### src/rtl/counter_pkg.sv
// Shared definitions for the counter family: FSM state encoding and default datapath width.
package counter_pkg;

    localparam int DEFAULT_WIDTH = 8;

    typedef enum logic {
        IDLE = 1'b0,
        RUN  = 1'b1
    } state_e;

endpackage

### src/rtl/down_counter_timer_if.sv
// Load handshake, control and status bundle of the down-counting timer.
interface down_counter_timer_if
    import counter_pkg::*;
#(
    parameter int WIDTH = DEFAULT_WIDTH
);

    logic             io_load_valid;
    logic             io_load_ready;
    logic [WIDTH-1:0] io_load_bits;
    logic             io_en;
    logic             io_abort;
    logic [WIDTH-1:0] io_out;
    logic             io_busy;
    logic             io_expire;

    modport master (
        output io_load_valid, io_load_bits, io_en, io_abort,
        input  io_load_ready, io_out, io_busy, io_expire
    );

    modport slave (
        input  io_load_valid, io_load_bits, io_en, io_abort,
        output io_load_ready, io_out, io_busy, io_expire
    );

endinterface

### src/rtl/down_counter_timer.sv
// Loadable one-shot down-counting timer with a one-cycle expire pulse.
// Define DOWN_COUNTER_AUTORELOAD_EN to make it periodic (reloads the start value after expiry).
module down_counter_timer
    import counter_pkg::*;
#(
    parameter int               WIDTH       = DEFAULT_WIDTH,
    parameter logic [WIDTH-1:0] RESET_VALUE = '0
) (
    input  logic                clock,
    input  logic                reset,
    down_counter_timer_if.slave io
);

    state_e           r_state;
    logic [WIDTH-1:0] r_count;
    logic             r_expire;

    state_e           w_state_nxt;
    logic [WIDTH-1:0] w_count_nxt;
    logic             w_expire_nxt;
    logic             w_load_fire;

`ifdef DOWN_COUNTER_AUTORELOAD_EN
    logic [WIDTH-1:0] r_reload;
    logic [WIDTH-1:0] w_reload_nxt;
`endif

    assign w_load_fire = io.io_load_valid && (r_state == IDLE);

    // NOTE: state registers use non-blocking assignments so every flop samples pre-edge values.
    always_ff @(posedge clock) begin
        if (reset) begin
            r_state  <= IDLE;
            r_count  <= RESET_VALUE;
            r_expire <= 1'b0;
`ifdef DOWN_COUNTER_AUTORELOAD_EN
            r_reload <= '0;
`endif
        end else begin
            r_state  <= w_state_nxt;
            r_count  <= w_count_nxt;
            r_expire <= w_expire_nxt;
`ifdef DOWN_COUNTER_AUTORELOAD_EN
            r_reload <= w_reload_nxt;
`endif
        end
    end

    // NOTE: every output of this block gets a default first, so no path can infer a latch.
    always_comb begin
        w_state_nxt  = r_state;
        w_count_nxt  = r_count;
        w_expire_nxt = 1'b0;
`ifdef DOWN_COUNTER_AUTORELOAD_EN
        w_reload_nxt = r_reload;
`endif
        case (r_state)
            IDLE: begin
                if (w_load_fire) begin
                    if (io.io_load_bits != '0) begin
                        w_state_nxt = RUN;
                        w_count_nxt = io.io_load_bits;
`ifdef DOWN_COUNTER_AUTORELOAD_EN
                        w_reload_nxt = io.io_load_bits;
`endif
                    end else begin
                        // Zero-length timer: expire immediately without entering RUN.
                        w_count_nxt  = '0;
                        w_expire_nxt = 1'b1;
                    end
                end
            end
            RUN: begin
                if (io.io_abort) begin
                    w_state_nxt = IDLE;
                    w_count_nxt = RESET_VALUE;
                end else if (io.io_en) begin
                    if (r_count > WIDTH'(1)) begin
                        w_count_nxt = r_count - WIDTH'(1);
                    end else if (r_count == WIDTH'(1)) begin
                        w_count_nxt  = '0;
                        w_expire_nxt = 1'b1;
`ifndef DOWN_COUNTER_AUTORELOAD_EN
                        w_state_nxt  = IDLE;
`endif
                    end
`ifdef DOWN_COUNTER_AUTORELOAD_EN
                    else begin
                        // Zero count in RUN only occurs after an expiry: start the next period.
                        w_count_nxt = r_reload;
                    end
`endif
                end
            end
            default: w_state_nxt = IDLE;
        endcase
    end

    assign io.io_load_ready = (r_state == IDLE);
    assign io.io_busy       = (r_state == RUN);
    assign io.io_out        = r_count;
    assign io.io_expire     = r_expire;

endmodule

### src/flat_wrapper.sv
// flat-port wrapper written by rule: the top's interface ports become plain ports
module down_counter_timer_flat import counter_pkg::*;
#(
    parameter int               WIDTH       = DEFAULT_WIDTH,
    parameter logic [WIDTH-1:0] RESET_VALUE = '0
)
  (clock, reset, io_io_load_valid, io_io_load_bits, io_io_en, io_io_abort, io_io_load_ready, io_io_out, io_io_busy, io_io_expire);
  down_counter_timer_if #(.WIDTH(WIDTH)) io_i ();
  input  logic clock;
  input  logic reset;
  input wire logic [$bits(io_i.io_load_valid)-1:0] io_io_load_valid;
  input wire logic [$bits(io_i.io_load_bits)-1:0] io_io_load_bits;
  input wire logic [$bits(io_i.io_en)-1:0] io_io_en;
  input wire logic [$bits(io_i.io_abort)-1:0] io_io_abort;
  output wire logic [$bits(io_i.io_load_ready)-1:0] io_io_load_ready;
  output wire logic [$bits(io_i.io_out)-1:0] io_io_out;
  output wire logic [$bits(io_i.io_busy)-1:0] io_io_busy;
  output wire logic [$bits(io_i.io_expire)-1:0] io_io_expire;
  assign io_i.io_load_valid = io_io_load_valid;
  assign io_i.io_load_bits = io_io_load_bits;
  assign io_i.io_en = io_io_en;
  assign io_i.io_abort = io_io_abort;
  assign io_io_load_ready = io_i.io_load_ready;
  assign io_io_out = io_i.io_out;
  assign io_io_busy = io_i.io_busy;
  assign io_io_expire = io_i.io_expire;
  down_counter_timer #(.WIDTH(WIDTH), .RESET_VALUE(RESET_VALUE)) u_core (.clock(clock), .reset(reset), .io(io_i));
endmodule
### config.mk
export PLATFORM = ihp-sg13g2
export DESIGN_NAME = down_counter_timer_flat
export DESIGN_NICKNAME = d
export VERILOG_FILES = /design/src/rtl/counter_pkg.sv /design/src/rtl/down_counter_timer_if.sv /design/src/rtl/down_counter_timer.sv /design/src/flat_wrapper.sv
export SDC_FILE = /design/constraint.sdc
export NUM_CORES = 1
export LEC_CHECK = 0
export BUFFER_PORTS_ARGS = -buffer_cell sg13g2_buf_4
export CAP_MARGIN = 20
export CORE_AREA = 24 24 87 90
export CTS_BUF_LIST = sg13g2_buf_8
export DETAILED_ROUTE_END_ITERATION = 8
export DIE_AREA = 0 0 111 114
export GPL_TIMING_DRIVEN = 1
export SYNTH_ARGS = -nofsm -noshare
export SYNTH_HDL_FRONTEND = slang
export SYNTH_SLANG_ARGS = --single-unit
### constraint.sdc
create_clock -name clock -period 1.35 [get_ports clock]
set_input_delay 0.135 -clock clock [delete_from_list [all_inputs] [get_ports clock]]
set_output_delay 0.135 -clock clock [all_outputs]
set_load 0.03 [all_outputs]
Word level (Yosys, flattened, before mapping)
Cells that the tools add are included.
{"block": "op_classes", "add_sub_neg": 1, "muxes": 21, "order_cmp": 1, "eq_ne": 4, "bitwise": 1, "reduce_logical": 3}
{"operator": "2-to-1 mux 8 bit", "n": 6}
{"operator": "case mux 8 bit (2 select lines)", "n": 1}
{"operator": "2-to-1 mux 1 bit", "n": 12}
{"operator": "== test 8 x 1 -> 1 bit, second input constant", "n": 1}
{"operator": "greater-than comparator 8 x 1 -> 1 bit, second input constant", "n": 1}
{"operator": "nonzero test 8 bit", "n": 1}
{"operator": "subtractor 8 x 1 -> 8 bit, second input constant", "n": 1}
{"operator": "!= test 4 bit, second input constant", "n": 1}
{"operator": "case mux 1 bit (2 select lines)", "n": 2}
{"operator": "!= test 3 bit, second input constant", "n": 1}
{"operator": "AND reduction 3 bit", "n": 1}
{"operator": "!= test 2 x 1 -> 1 bit, second input constant", "n": 1}
{"operator": "logical AND 1 bit", "n": 1}
{"operator": "NOT 1 bit", "n": 1}
{"block": "word_totals", "input_bits": 13, "elab_cells": 34, "reg_bits": 10, "output_inout_bits": 11}

Longest topological paths before layout
Gate-level depths: netlist of run 1.
{"block": "logic_depth", "ltp_word": 6, "mapped_depth": 6, "mapped_depth_nobuf": 5}

Worst setup path before layout of run 1
Ideal clock, no wire load.
{"block": "synth_path", "kind": "reg2reg", "start": "register u_core.r_count[0] (netlist: u_core.io.io_out[0])", "end": "register u_core.r_count[5] (netlist: u_core.io.io_out[5])", "period_less_slack_ns": 1.094, "path_stages_with_launch": 7, "arrival_ns": 0.971, "setup_ns": 0.123, "path_slack_ns": 0.256, "n_path_buf": 1, "required_ns": 1.227, "path_cell_list": "dfrbpq_1 > buf_16 > nor3_2 > nand3b_1 > or4_1 > a21o_1 > a21oi_1"}
{"block": "synth_between", "elab_chain_cells": 5, "word_cells_on_any_way": 9, "classes_between": "add/sub (1); order compare (1); eq/ne (2); mux (4); reduce/logical (1)"}
{"element": "start, declared", "line_no": "down_counter_timer.sv:15", "source": "logic [WIDTH-1:0] r_count;"}
{"element": "start signal, assigned", "line_no": "down_counter_timer.sv:41", "source": "r_count <= w_count_nxt;"}
{"element": "subtractor 8 x 1 -> 8 bit or greater-than comparator 8 x 1 -> 1 bit (tied branches)", "line_no": "down_counter_timer.sv:79, down_counter_timer.sv:78"}
{"element": "2-to-1 mux 8 bit", "line_no": "down_counter_timer.sv:78", "source": "if (r_count > WIDTH'(1)) begin"}
{"element": "2-to-1 mux 8 bit", "line_no": "down_counter_timer.sv:77", "source": "end else if (io.io_en) begin"}
{"element": "2-to-1 mux 8 bit", "line_no": "down_counter_timer.sv:74", "source": "if (io.io_abort) begin"}
{"element": "case mux 8 bit (2 select lines)", "line_no": "down_counter_timer.sv:57", "source": "case (r_state)"}
Several ways; a longest one is shown, not always the timed one. The select of a mux whose other input is x is not followed.
A chain may end at the register's enable or synchronous reset.

Worst setup path after layout of run 1
{"block": "layout_path", "start": "register u_core.r_count[5] (netlist: u_core.io.io_out[5])", "end": "register u_core.r_count[3] (netlist: u_core.io.io_out[3])"}
{"block": "layout_between", "elab_chain_cells": 5, "word_cells_on_any_way": 8, "classes_between": "order compare (1); eq/ne (2); mux (4); reduce/logical (1)"}
{"element": "greater-than comparator 8 x 1 -> 1 bit", "line_no": "down_counter_timer.sv:78"}
{"element": "2-to-1 mux 8 bit", "line_no": "down_counter_timer.sv:78"}
{"element": "2-to-1 mux 8 bit", "line_no": "down_counter_timer.sv:77"}
{"element": "2-to-1 mux 8 bit", "line_no": "down_counter_timer.sv:74"}
{"element": "case mux 8 bit (2 select lines)", "line_no": "down_counter_timer.sv:57"}
Several ways; a longest one is shown, not always the timed one. The select of a mux whose other input is x is not followed.

==> metrics.md, run 1 <==
| Metric | Value |
|---|---|
| Status | finished, final reports clean |
| DR vias/cell | 5.77 |
| Routed Antenna Nets | 0 |
| R2R Setup Slk | 0.14 ns |
| GPL Wtd Cong | 0.489 |
| Worst-path clk slew | 0.03 ns |
| Most numerous cell in the Yosys netlist | o21ai_1 |
| Tap cells | 0 |
| DR pass1 iterations | 4 |
| Worst Setup Start Kind | register |
| Initial antenna violation count | 0 |
| Die H | 114 µm |
| Core area | 3800 µm² |
| Rel. slew slack | 0.920 |
| Final Cycle Share | 0.894 |
| Max-fanout violation count | 0 |
| Final setup vio count | 0 |
| Largest net degree at the start of global routing | 9 |
| Top-area cell type share of the netlist area | 0.372 |
| WL final | 3.12 mm |
| Fill count | 241 |
| Total overflow reported by the global router | 0 |
| Max H-tree Level | 1 |
| Clock Latency Late Sink | 0.13 ns |
| CTS sink count | 10 |
| Power Total | 0.912 mW |
| Dpl ws | 0.182 ns |
| CTS buffer count | 3 |
| Die area | 12700 µm² |
| Port bufs | 23 |
| Area Growth Syn to Fin | 35.5% |
| WS Path Type | register to register |
| CTS root buffer | buf_8 |
| Row count | 16 |
| CP max FO | 7 |
| Count of final hold-check violations | 0 |
| Final Max Tran Viols | 0 |
| # nets final | 147 |
| Tmin final | 1.21 ns |
| CP Launch Point | u_core.io.io_out[5] |
| Worst Path Required | 1.35 ns |
| Synth top cells by count | o21ai_1 (13), a21oi_1 (11), dfrbpq_1 (10) |
| Setup Total Neg Slack | 0 ns |
| Final Skew | 0.00196 ns |
| Post-CTS Resized | 0 |
| Number of top-level pins | 24 |
| Synth Instances | 91 |
| Least-Margin Pin Slew | 0.200 ns |
| Post-synth cell types | 28 |
| Lkg Pwr | 135 nW |
| WL/cell | 23.7 µm |
| Antenna fix cells | 0 |
| Synthesized area per cell | 14.5 µm² |
| CTS tree | done |
| CP endpoint kind | register |
| Die Wd | 111 µm |
| PD cells | 511 nW/µm² |
| Worst vdd ir | 0.00224 V |
| Post-CTS Hold Fix Bufs | 0 |
| DRT iter0 DRCs | 90 |
| Setup repair bufs after CTS | 0 |
| HP Start | reset |
| Number of global-route vias before repair | 836 |
| Fmax achieved | 828 MHz |
| FF+latch count, synth | 10 |
| Max cap viols | 0 |
| Fraction of layout cells with a size suffix above 1 | 0.258 |
| Synth top area cells | dfrbpq_1 (37%), o21ai_1 (9.0%), a21oi_1 (7.6%) |
| First-pass GRT wire length | 5.40 mm |
| Worst r2r src | u_core.io.io_out[5] |
| DRC | 0 |
| Crit path DAT | 1.21 ns |
| Main flop type after synthesis | dfrbpq_1 |
| Largest area contributor in the netlist | dfrbpq_1 |
| Hold WC Path Type | input port to register |
| CTS max path bufs | 2 |
| Initial Utilization | 0.346 |
| Total GRT Usage | 0.0388 |
| Vias post-DR | 762 |
| Final WS setup | 0.143 ns |
| HPWL Detailed | 2.67 mm |
| Post-Syn Area | 1320 µm² |
| RSZ-0062 raised after global routing | no |
| Post-synthesis sequential area ratio | 0.372 |
| Synthesis Warnings | 1 |
-- through the flow --
step | hold WS [ns] | std cells | instance area (µm²) | utilization
floorplan | 0.252 | 100 | 1380 | -
global placement | 0.276 | 129 | 1710 | 0.451
detailed placement | 0.277 | 129 | 1710 | 0.451
CTS | 0.144 | 132 | 1790 | 0.469
global route | 0.143 | 132 | 1790 | 0.469
finish | 0.147 | 132 | 1790 | 0.469
-- logic make-up after synthesis --
kind of cell,Yosys count,share of synthesized area
AO/OA/AOI/OAI,26,0.183
multiplexers,1,0.0138
buffers and inverters,5,0.0620
other,1,0.00551
flip-flops,10,0.372
AND/OR/NAND/NOR,48,0.364
-- layout make-up --
cell class                 count  area, µm²  area share
clock buffer                   3       70.8      0.0396
inverter                       2       12.7     0.00711
multi-input combinational     75        738       0.414
sequential                    10        490       0.274
tie                           10       72.6      0.0407
timing repair buffer          32        401       0.225
-- report_power, final --
group          total, mW  switching [mW]  internal (mW)
combinational      0.221           0.123         0.0976
clock              0.239          0.0751          0.163
sequential         0.452          0.0204          0.432
-- layer usage --
metal / vias to the layer above / global-route usage / wire [µm]
Metal1: 412 / - / -
Metal2: 334 / 0.101 / 1730
Metal3: 16 / 0.0600 / 1330
Metal4: 0 / 0 / 60
Metal5: - / 0 / 0
-- flip-flops by register name (all words and copies together), names as in the netlist --
name	flops
u_core.io.io_expire	1
u_core.io.io_busy	1
u_core.io.io_out	8
-- worst max-delay path, cell delays in order (launching register included) --
cell and delay, ns:
dfrbpq_1 0.22, or4_1 0.26, o21ai_1 0.21, buf_2 0.17
nor3_1 0.05, o21ai_1 0.10, a21oi_1 0.08
-- placed cells by master, fill, tap and decap left out, types with 2 or more instances in the layout --
cell      instances
nand4_1           2
buf_4            23
nor4_2            2
buf_8             3
a21oi_1          11
nand2b_1          2
nor2b_1           5
nand3_1           4
o21ai_1          13
or4_1             2
or3_1             2
buf_1             8
dfrbpq_1         10
nor4_1            3
nor2_1            9
nor3_1            4
tiehi            10
nand2_1           8
-- path summary, 6_finish.rpt --
kind	end	depth (start not counted)
worst max register to register	u_core.io.io_out[3]	6
worst min register to register	u_core.io.io_out[7]	2
worst max-delay path	u_core.io.io_out[3]	6
worst min-delay path	u_core.io.io_expire	2
No activity file was read; power rests on OpenSTA's default activity.
==> run 2, diff against run 1 <==
--- a/config.mk
+++ b/config.mk
@@ -7,11 +7,12 @@
 export LEC_CHECK = 0
 export BUFFER_PORTS_ARGS = -buffer_cell sg13g2_buf_4
 export CAP_MARGIN = 20
-export CORE_AREA = 24 24 87 90
+export CORE_AREA = 20 20 83 86
 export CTS_BUF_LIST = sg13g2_buf_8
 export DETAILED_ROUTE_END_ITERATION = 8
-export DIE_AREA = 0 0 111 114
+export DIE_AREA = 0 0 103 106
 export GPL_TIMING_DRIVEN = 1
+export MAX_ROUTING_LAYER = Metal4
 export SYNTH_ARGS = -nofsm -noshare
 export SYNTH_HDL_FRONTEND = slang
 export SYNTH_SLANG_ARGS = --single-unit
==> constraint.sdc (replaced) <==
create_clock -name clock -period 1.35 [get_ports clock]
set_input_delay 0.0675 -clock clock [delete_from_list [all_inputs] [get_ports clock]]
set_output_delay 0.0675 -clock clock [all_outputs]
set_load 0.03 [all_outputs]
==> run 2 against run 1 <==
Clock skew decreased by 0.00060 ns. Wire length decreased by 2.8%. Register-to-register slack about the same. Highest routed layer unchanged.
==> metrics.md, run 2 (synthesized netlist as in run 1, its figures left out) <==
| Metric | Value |
|---|---|
| Final Skew | 0.00136 ns |
| Row count | 16 |
| PD cells | 518 nW/µm² |
| Least-Margin Pin Slew | 0.242 ns |
| Final Cycle Share | 0.898 |
| Rel. slew slack | 0.904 |
| HPWL Detailed | 2.52 mm |
| Final WS setup | 0.138 ns |
| # nets final | 144 |
| Lkg Pwr | 134 nW |
| Die H | 106 µm |
| Initial Utilization | 0.349 |
| CTS max path bufs | 2 |
| Final Max Tran Viols | 0 |
| CTS sink count | 10 |
| Setup Total Neg Slack | 0 ns |
| Number of top-level pins | 24 |
| GPL Wtd Cong | 0.650 |
| DRC | 0 |
| DRT iter0 DRCs | 28 |
| CP endpoint kind | register |
| Placed cells | 126 |
| CTS root buffer | buf_8 |
| Status | finished, final reports clean |
| Final setup vio count | 0 |
| Tmin final | 1.21 ns |
| Tap cells | 0 |
| Antenna fix cells | 0 |
| Clock Latency Late Sink | 0.13 ns |
| Commonest non-fill, non-tap cell in the layout | buf_4 |
| Number of global-route vias before repair | 811 |
| Port bufs | 23 |
| Count of final hold-check violations | 0 |
| Final cell count without fillers | 129 |
| Worst-path clk slew | 0.02 ns |
| CP max FO | 8 |
| Max cap viols | 0 |
| Area Growth Syn to Fin | 33.7% |
| DR pass1 iterations | 4 |
| Worst Path Required | 1.35 ns |
| Max FFs per register | 8 |
| CTS buffer count | 3 |
| WL/cell | 23.5 µm |
| DR vias/cell | 6.02 |
| WL final | 3.04 mm |
| Vias post-DR | 776 |
| Fraction of layout cells with a size suffix above 1 | 0.256 |
| Worst vdd ir | 0.00464 V |
| Post-CTS Hold Fix Bufs | 0 |
| Routed Antenna Nets | 0 |
| Dpl ws | 0.167 ns |
| Max H-tree Level | 1 |
| Crit path DAT | 1.22 ns |
| Die Wd | 103 µm |
| Largest net degree at the start of global routing | 9 |
| WS Path Type | register to register |
| RSZ-0062 raised after global routing | no |
| Finished Cell Area | 1760 µm² |
| Worst Setup Start Kind | register |
| CTS tree | done |
| Hold WC Path Type | input port to register |
| First-pass GRT wire length | 4.96 mm |
| Hold slack | 0.102 ns |
| Fmax achieved | 825 MHz |
| Post-CTS Resized | 0 |
| Most frequent cells in the layout | buf_4 (23), o21ai_1 (13), a21oi_1 (11) |
| Setup repair bufs after CTS | 0 |
| DP Area | 1690 µm² |
| Total overflow reported by the global router | 0 |
| Core area | 3770 µm² |
| Max-fanout violation count | 0 |
| Die area | 10900 µm² |
| Total GRT Usage | 0.0593 |
| Initial antenna violation count | 0 |
==> run 2: changes by cell type in the layout (fill, tap and decap cells not counted), sizes merged <==
cell and change:
buf -3
==> run 2: metrics by stage <==
step / utilization / power [mW]
after floorplan: - / 0.601
after global placement: 0.448 / 0.675
after detailed placement: 0.448 / 0.674
after CTS: 0.467 / 0.920
after global routing: 0.467 / 0.957
final: 0.467 / 0.912
==> run 2: metal layers <==
layer	part of all wire	GRT usage	up-vias	wire length, µm
Metal5	0	-	-	0
Metal4	0.026	0	0	80
Metal3	0.44	0.0625	10	1350
Metal2	0.53	0.114	361	1600
Metal1	-	-	405	-
==> run 2: area by class of cell <==
cell class	instances	area, µm²
tie cells	10	72.6
inverters	2	12.7
multi-input cells	75	738
fillers	245	2010
repair buffers	29	377
clock buffers	3	70.8
flip-flops and latches	10	490
==> run 2: worst paths after layout <==
path | endpoint | slack [ns] | depth (start not counted) | startpoint
setup / recovery | u_core.io.io_out[4] | 0.14 | 6 | u_core.io.io_out[4]
hold / removal | u_core.io.io_out[3] | 0.10 | 2 | reset
setup reg to reg | u_core.io.io_out[4] | 0.14 | 6 | u_core.io.io_out[4]
hold reg to reg | u_core.io.io_out[7] | 0.36 | 2 | u_core.io.io_out[7]
==> run 2: critical path, stage by stage, from the launching register on <==
cell and delay [ns]:
dfrbpq_1 0.22, or4_1 0.26, o21ai_1 0.16, buf_1 0.19
nor2_1 0.06, o21ai_1 0.11, a21oi_1 0.08
==> run 2: report_power, final <==
| part | switching [mW] | internal [mW] |
|---|---|---|
| registers | 0.0220 | 0.432 |
| logic | 0.122 | 0.0954 |
| clock network | 0.0769 | 0.163 |
==> run 3, diff against run 2 <==
--- a/config.mk
+++ b/config.mk
@@ -13,6 +13,7 @@
 export DIE_AREA = 0 0 103 106
 export GPL_TIMING_DRIVEN = 1
 export MAX_ROUTING_LAYER = Metal4
+export PLACE_DENSITY_LB_ADDON = 0.1
 export SYNTH_ARGS = -nofsm -noshare
 export SYNTH_HDL_FRONTEND = slang
 export SYNTH_SLANG_ARGS = --single-unit
==> run 3 against run 2 <==
Cell count grew 1.6%. Critical path type unchanged. Combinational power is essentially flat. Critical path depth stayed put. Fmax grew 0.45%. Power fell by 0.12%. Non-clock buffer count up 2. Clock power barely moved. Largest cell class unchanged. Core utilization up 0.38 points. Register-to-register slack barely moved. Critical endpoint is now u_core.io.io_out[1]. Global-route usage down 0.18 points.
==> metrics.md, run 3 (synthesized netlist as in run 1, its figures left out) <==
| Metric | Value |
|---|---|
| Row count | 16 |
| Vias post-DR | 752 |
| Status | finished, final reports clean |
| # nets final | 146 |
| RSZ-0062 raised after global routing | no |
| Least-Margin Pin Slew | 0.265 ns |
| PD cells | 513 nW/µm² |
| Finished Cell Area | 1780 µm² |
| Largest net degree at the start of global routing | 9 |
| Number of top-level pins | 24 |
| Worst path cell trace | or4_1, o21ai_1, buf_1, nor3_1, o21ai_1, a21oi_1 |
| GPL Wtd Cong | 0.582 |
| Crit path DAT | 1.21 ns |
| DP Area | 1710 µm² |
| Post-CTS Hold Fix Bufs | 0 |
| Routed Antenna Nets | 0 |
| Max FFs per register | 8 |
| Clock Latency Late Sink | 0.12 ns |
| Rel. slew slack | 0.894 |
| Final Skew | 0.000534 ns |
| Lkg Pwr | 133 nW |
| Critical path's largest stage delay | 0.26 ns |
| Setup repair bufs after CTS | 0 |
| Total overflow reported by the global router | 0 |
| Tmin final | 1.21 ns |
| Reg2Reg Depth | 6 |
| CTS sink count | 10 |
| DR vias/cell | 5.74 |
| Initial Utilization | 0.349 |
| Initial antenna violation count | 0 |
| CP endpoint kind | register |
| Port bufs | 23 |
| Die area | 10900 µm² |
| CP max FO | 8 |
| Total GRT Usage | 0.0575 |
| Tap cells | 0 |
| Commonest non-fill, non-tap cell in the layout | buf_4 |
| WL final | 2.96 mm |
| Levels on crit path | 6 |
| HPWL Detailed | 2.47 mm |
| Placed cells | 128 |
| WL Metal3 | 1.21 mm |
| Critical path buffers and inverters | 1 |
| First-pass GRT wire length | 4.79 mm |
| DRC | 0 |
| Hold WC Path Type | input port to register |
| Critical-path top delay cell | or4_1 |
| Post-CTS Resized | 0 |
| Worst Path Required | 1.35 ns |
| Final setup vio count | 0 |
| Count of final hold-check violations | 0 |
| CTS tree | done |
| Critical path's most frequent cell | o21ai_1 |
| Die H | 106 µm |
| Antenna fix cells | 0 |
| Fraction of layout cells with a size suffix above 1 | 0.252 |
| Worst-path clk slew | 0.03 ns |
| Worst Setup Start Kind | register |
| Max cap viols | 0 |
| Number of global-route vias before repair | 761 |
| Core area | 3770 µm² |
| Hold slack | 0.0985 ns |
| Final Max Tran Viols | 0 |
| DR pass1 iterations | 6 |
| DRT iter0 DRCs | 56 |
| Die Wd | 103 µm |
| Area Growth Syn to Fin | 34.8% |
| Most frequent cells in the layout | buf_4 (23), o21ai_1 (13), a21oi_1 (11) |
| CTS max path bufs | 2 |
| Final cell count without fillers | 131 |
| Final Cycle Share | 0.894 |
| Max H-tree Level | 1 |
| Hold path cells | 2 |
| Fmax achieved | 829 MHz |
| Cell family with most CP delay | compound AO/OA/AOI/OAI gates |
| WS Path Type | register to register |
| DRT Metal2 WL | 1.66 mm |
| CTS root buffer | buf_8 |
| WL/cell | 22.6 µm |
| Setup Total Neg Slack | 0 ns |
| WL Metal4 | 85 µm |
| Worst vdd ir | 0.00319 V |
| Max-fanout violation count | 0 |
| CTS buffer count | 3 |
run 3: changes by cell type in the layout (fill, tap and decap cells not counted), sizes merged:
cell,delta
buf,+2
run 3: layout make-up:
class,count,area [µm²]
clock buffers,3,70.8
fillers,240,2000
inverters,2,12.7
multi-input cells,75,738
flip-flops and latches,10,490
tie cells,10,72.6
repair buffers,31,392
run 3: where the power goes:
part / internal [mW] / switching (mW)
clock: 0.163 / 0.0772
combinational: 0.0965 / 0.121
sequential: 0.432 / 0.0205
total: 0.692 / 0.219
run 3: path summary, 6_finish.rpt:
kind / endpoint / startpoint / slack [ns]
worst max-delay path: u_core.io.io_out[1] / u_core.io.io_out[4] / 0.14
worst min-delay path: u_core.io.io_out[4] / reset / 0.1
worst max register to register: u_core.io.io_out[1] / u_core.io.io_out[4] / 0.14
worst min register to register: u_core.io.io_out[7] / u_core.io.io_out[7] / 0.35
run 3: per-stage QoR:
step | setup slack [ns] | util | power [mW]
detailed placement | 0.164 | 0.452 | 0.674
CTS | 0.157 | 0.471 | 0.922
global placement | 0.192 | 0.452 | 0.676
floorplan | 0.256 | - | 0.601
finish | 0.143 | 0.471 | 0.911
global route | 0.0583 | 0.471 | 0.956
run 3: routing by layer:
layer | global-route usage | vias up | part of all wire
Metal1 | - | 410 | -
Metal2 | 0.117 | 323 | 0.56
Metal3 | 0.0560 | 19 | 0.41
Metal4 | 0 | 0 | 0.029
Metal5 | - | - | 0
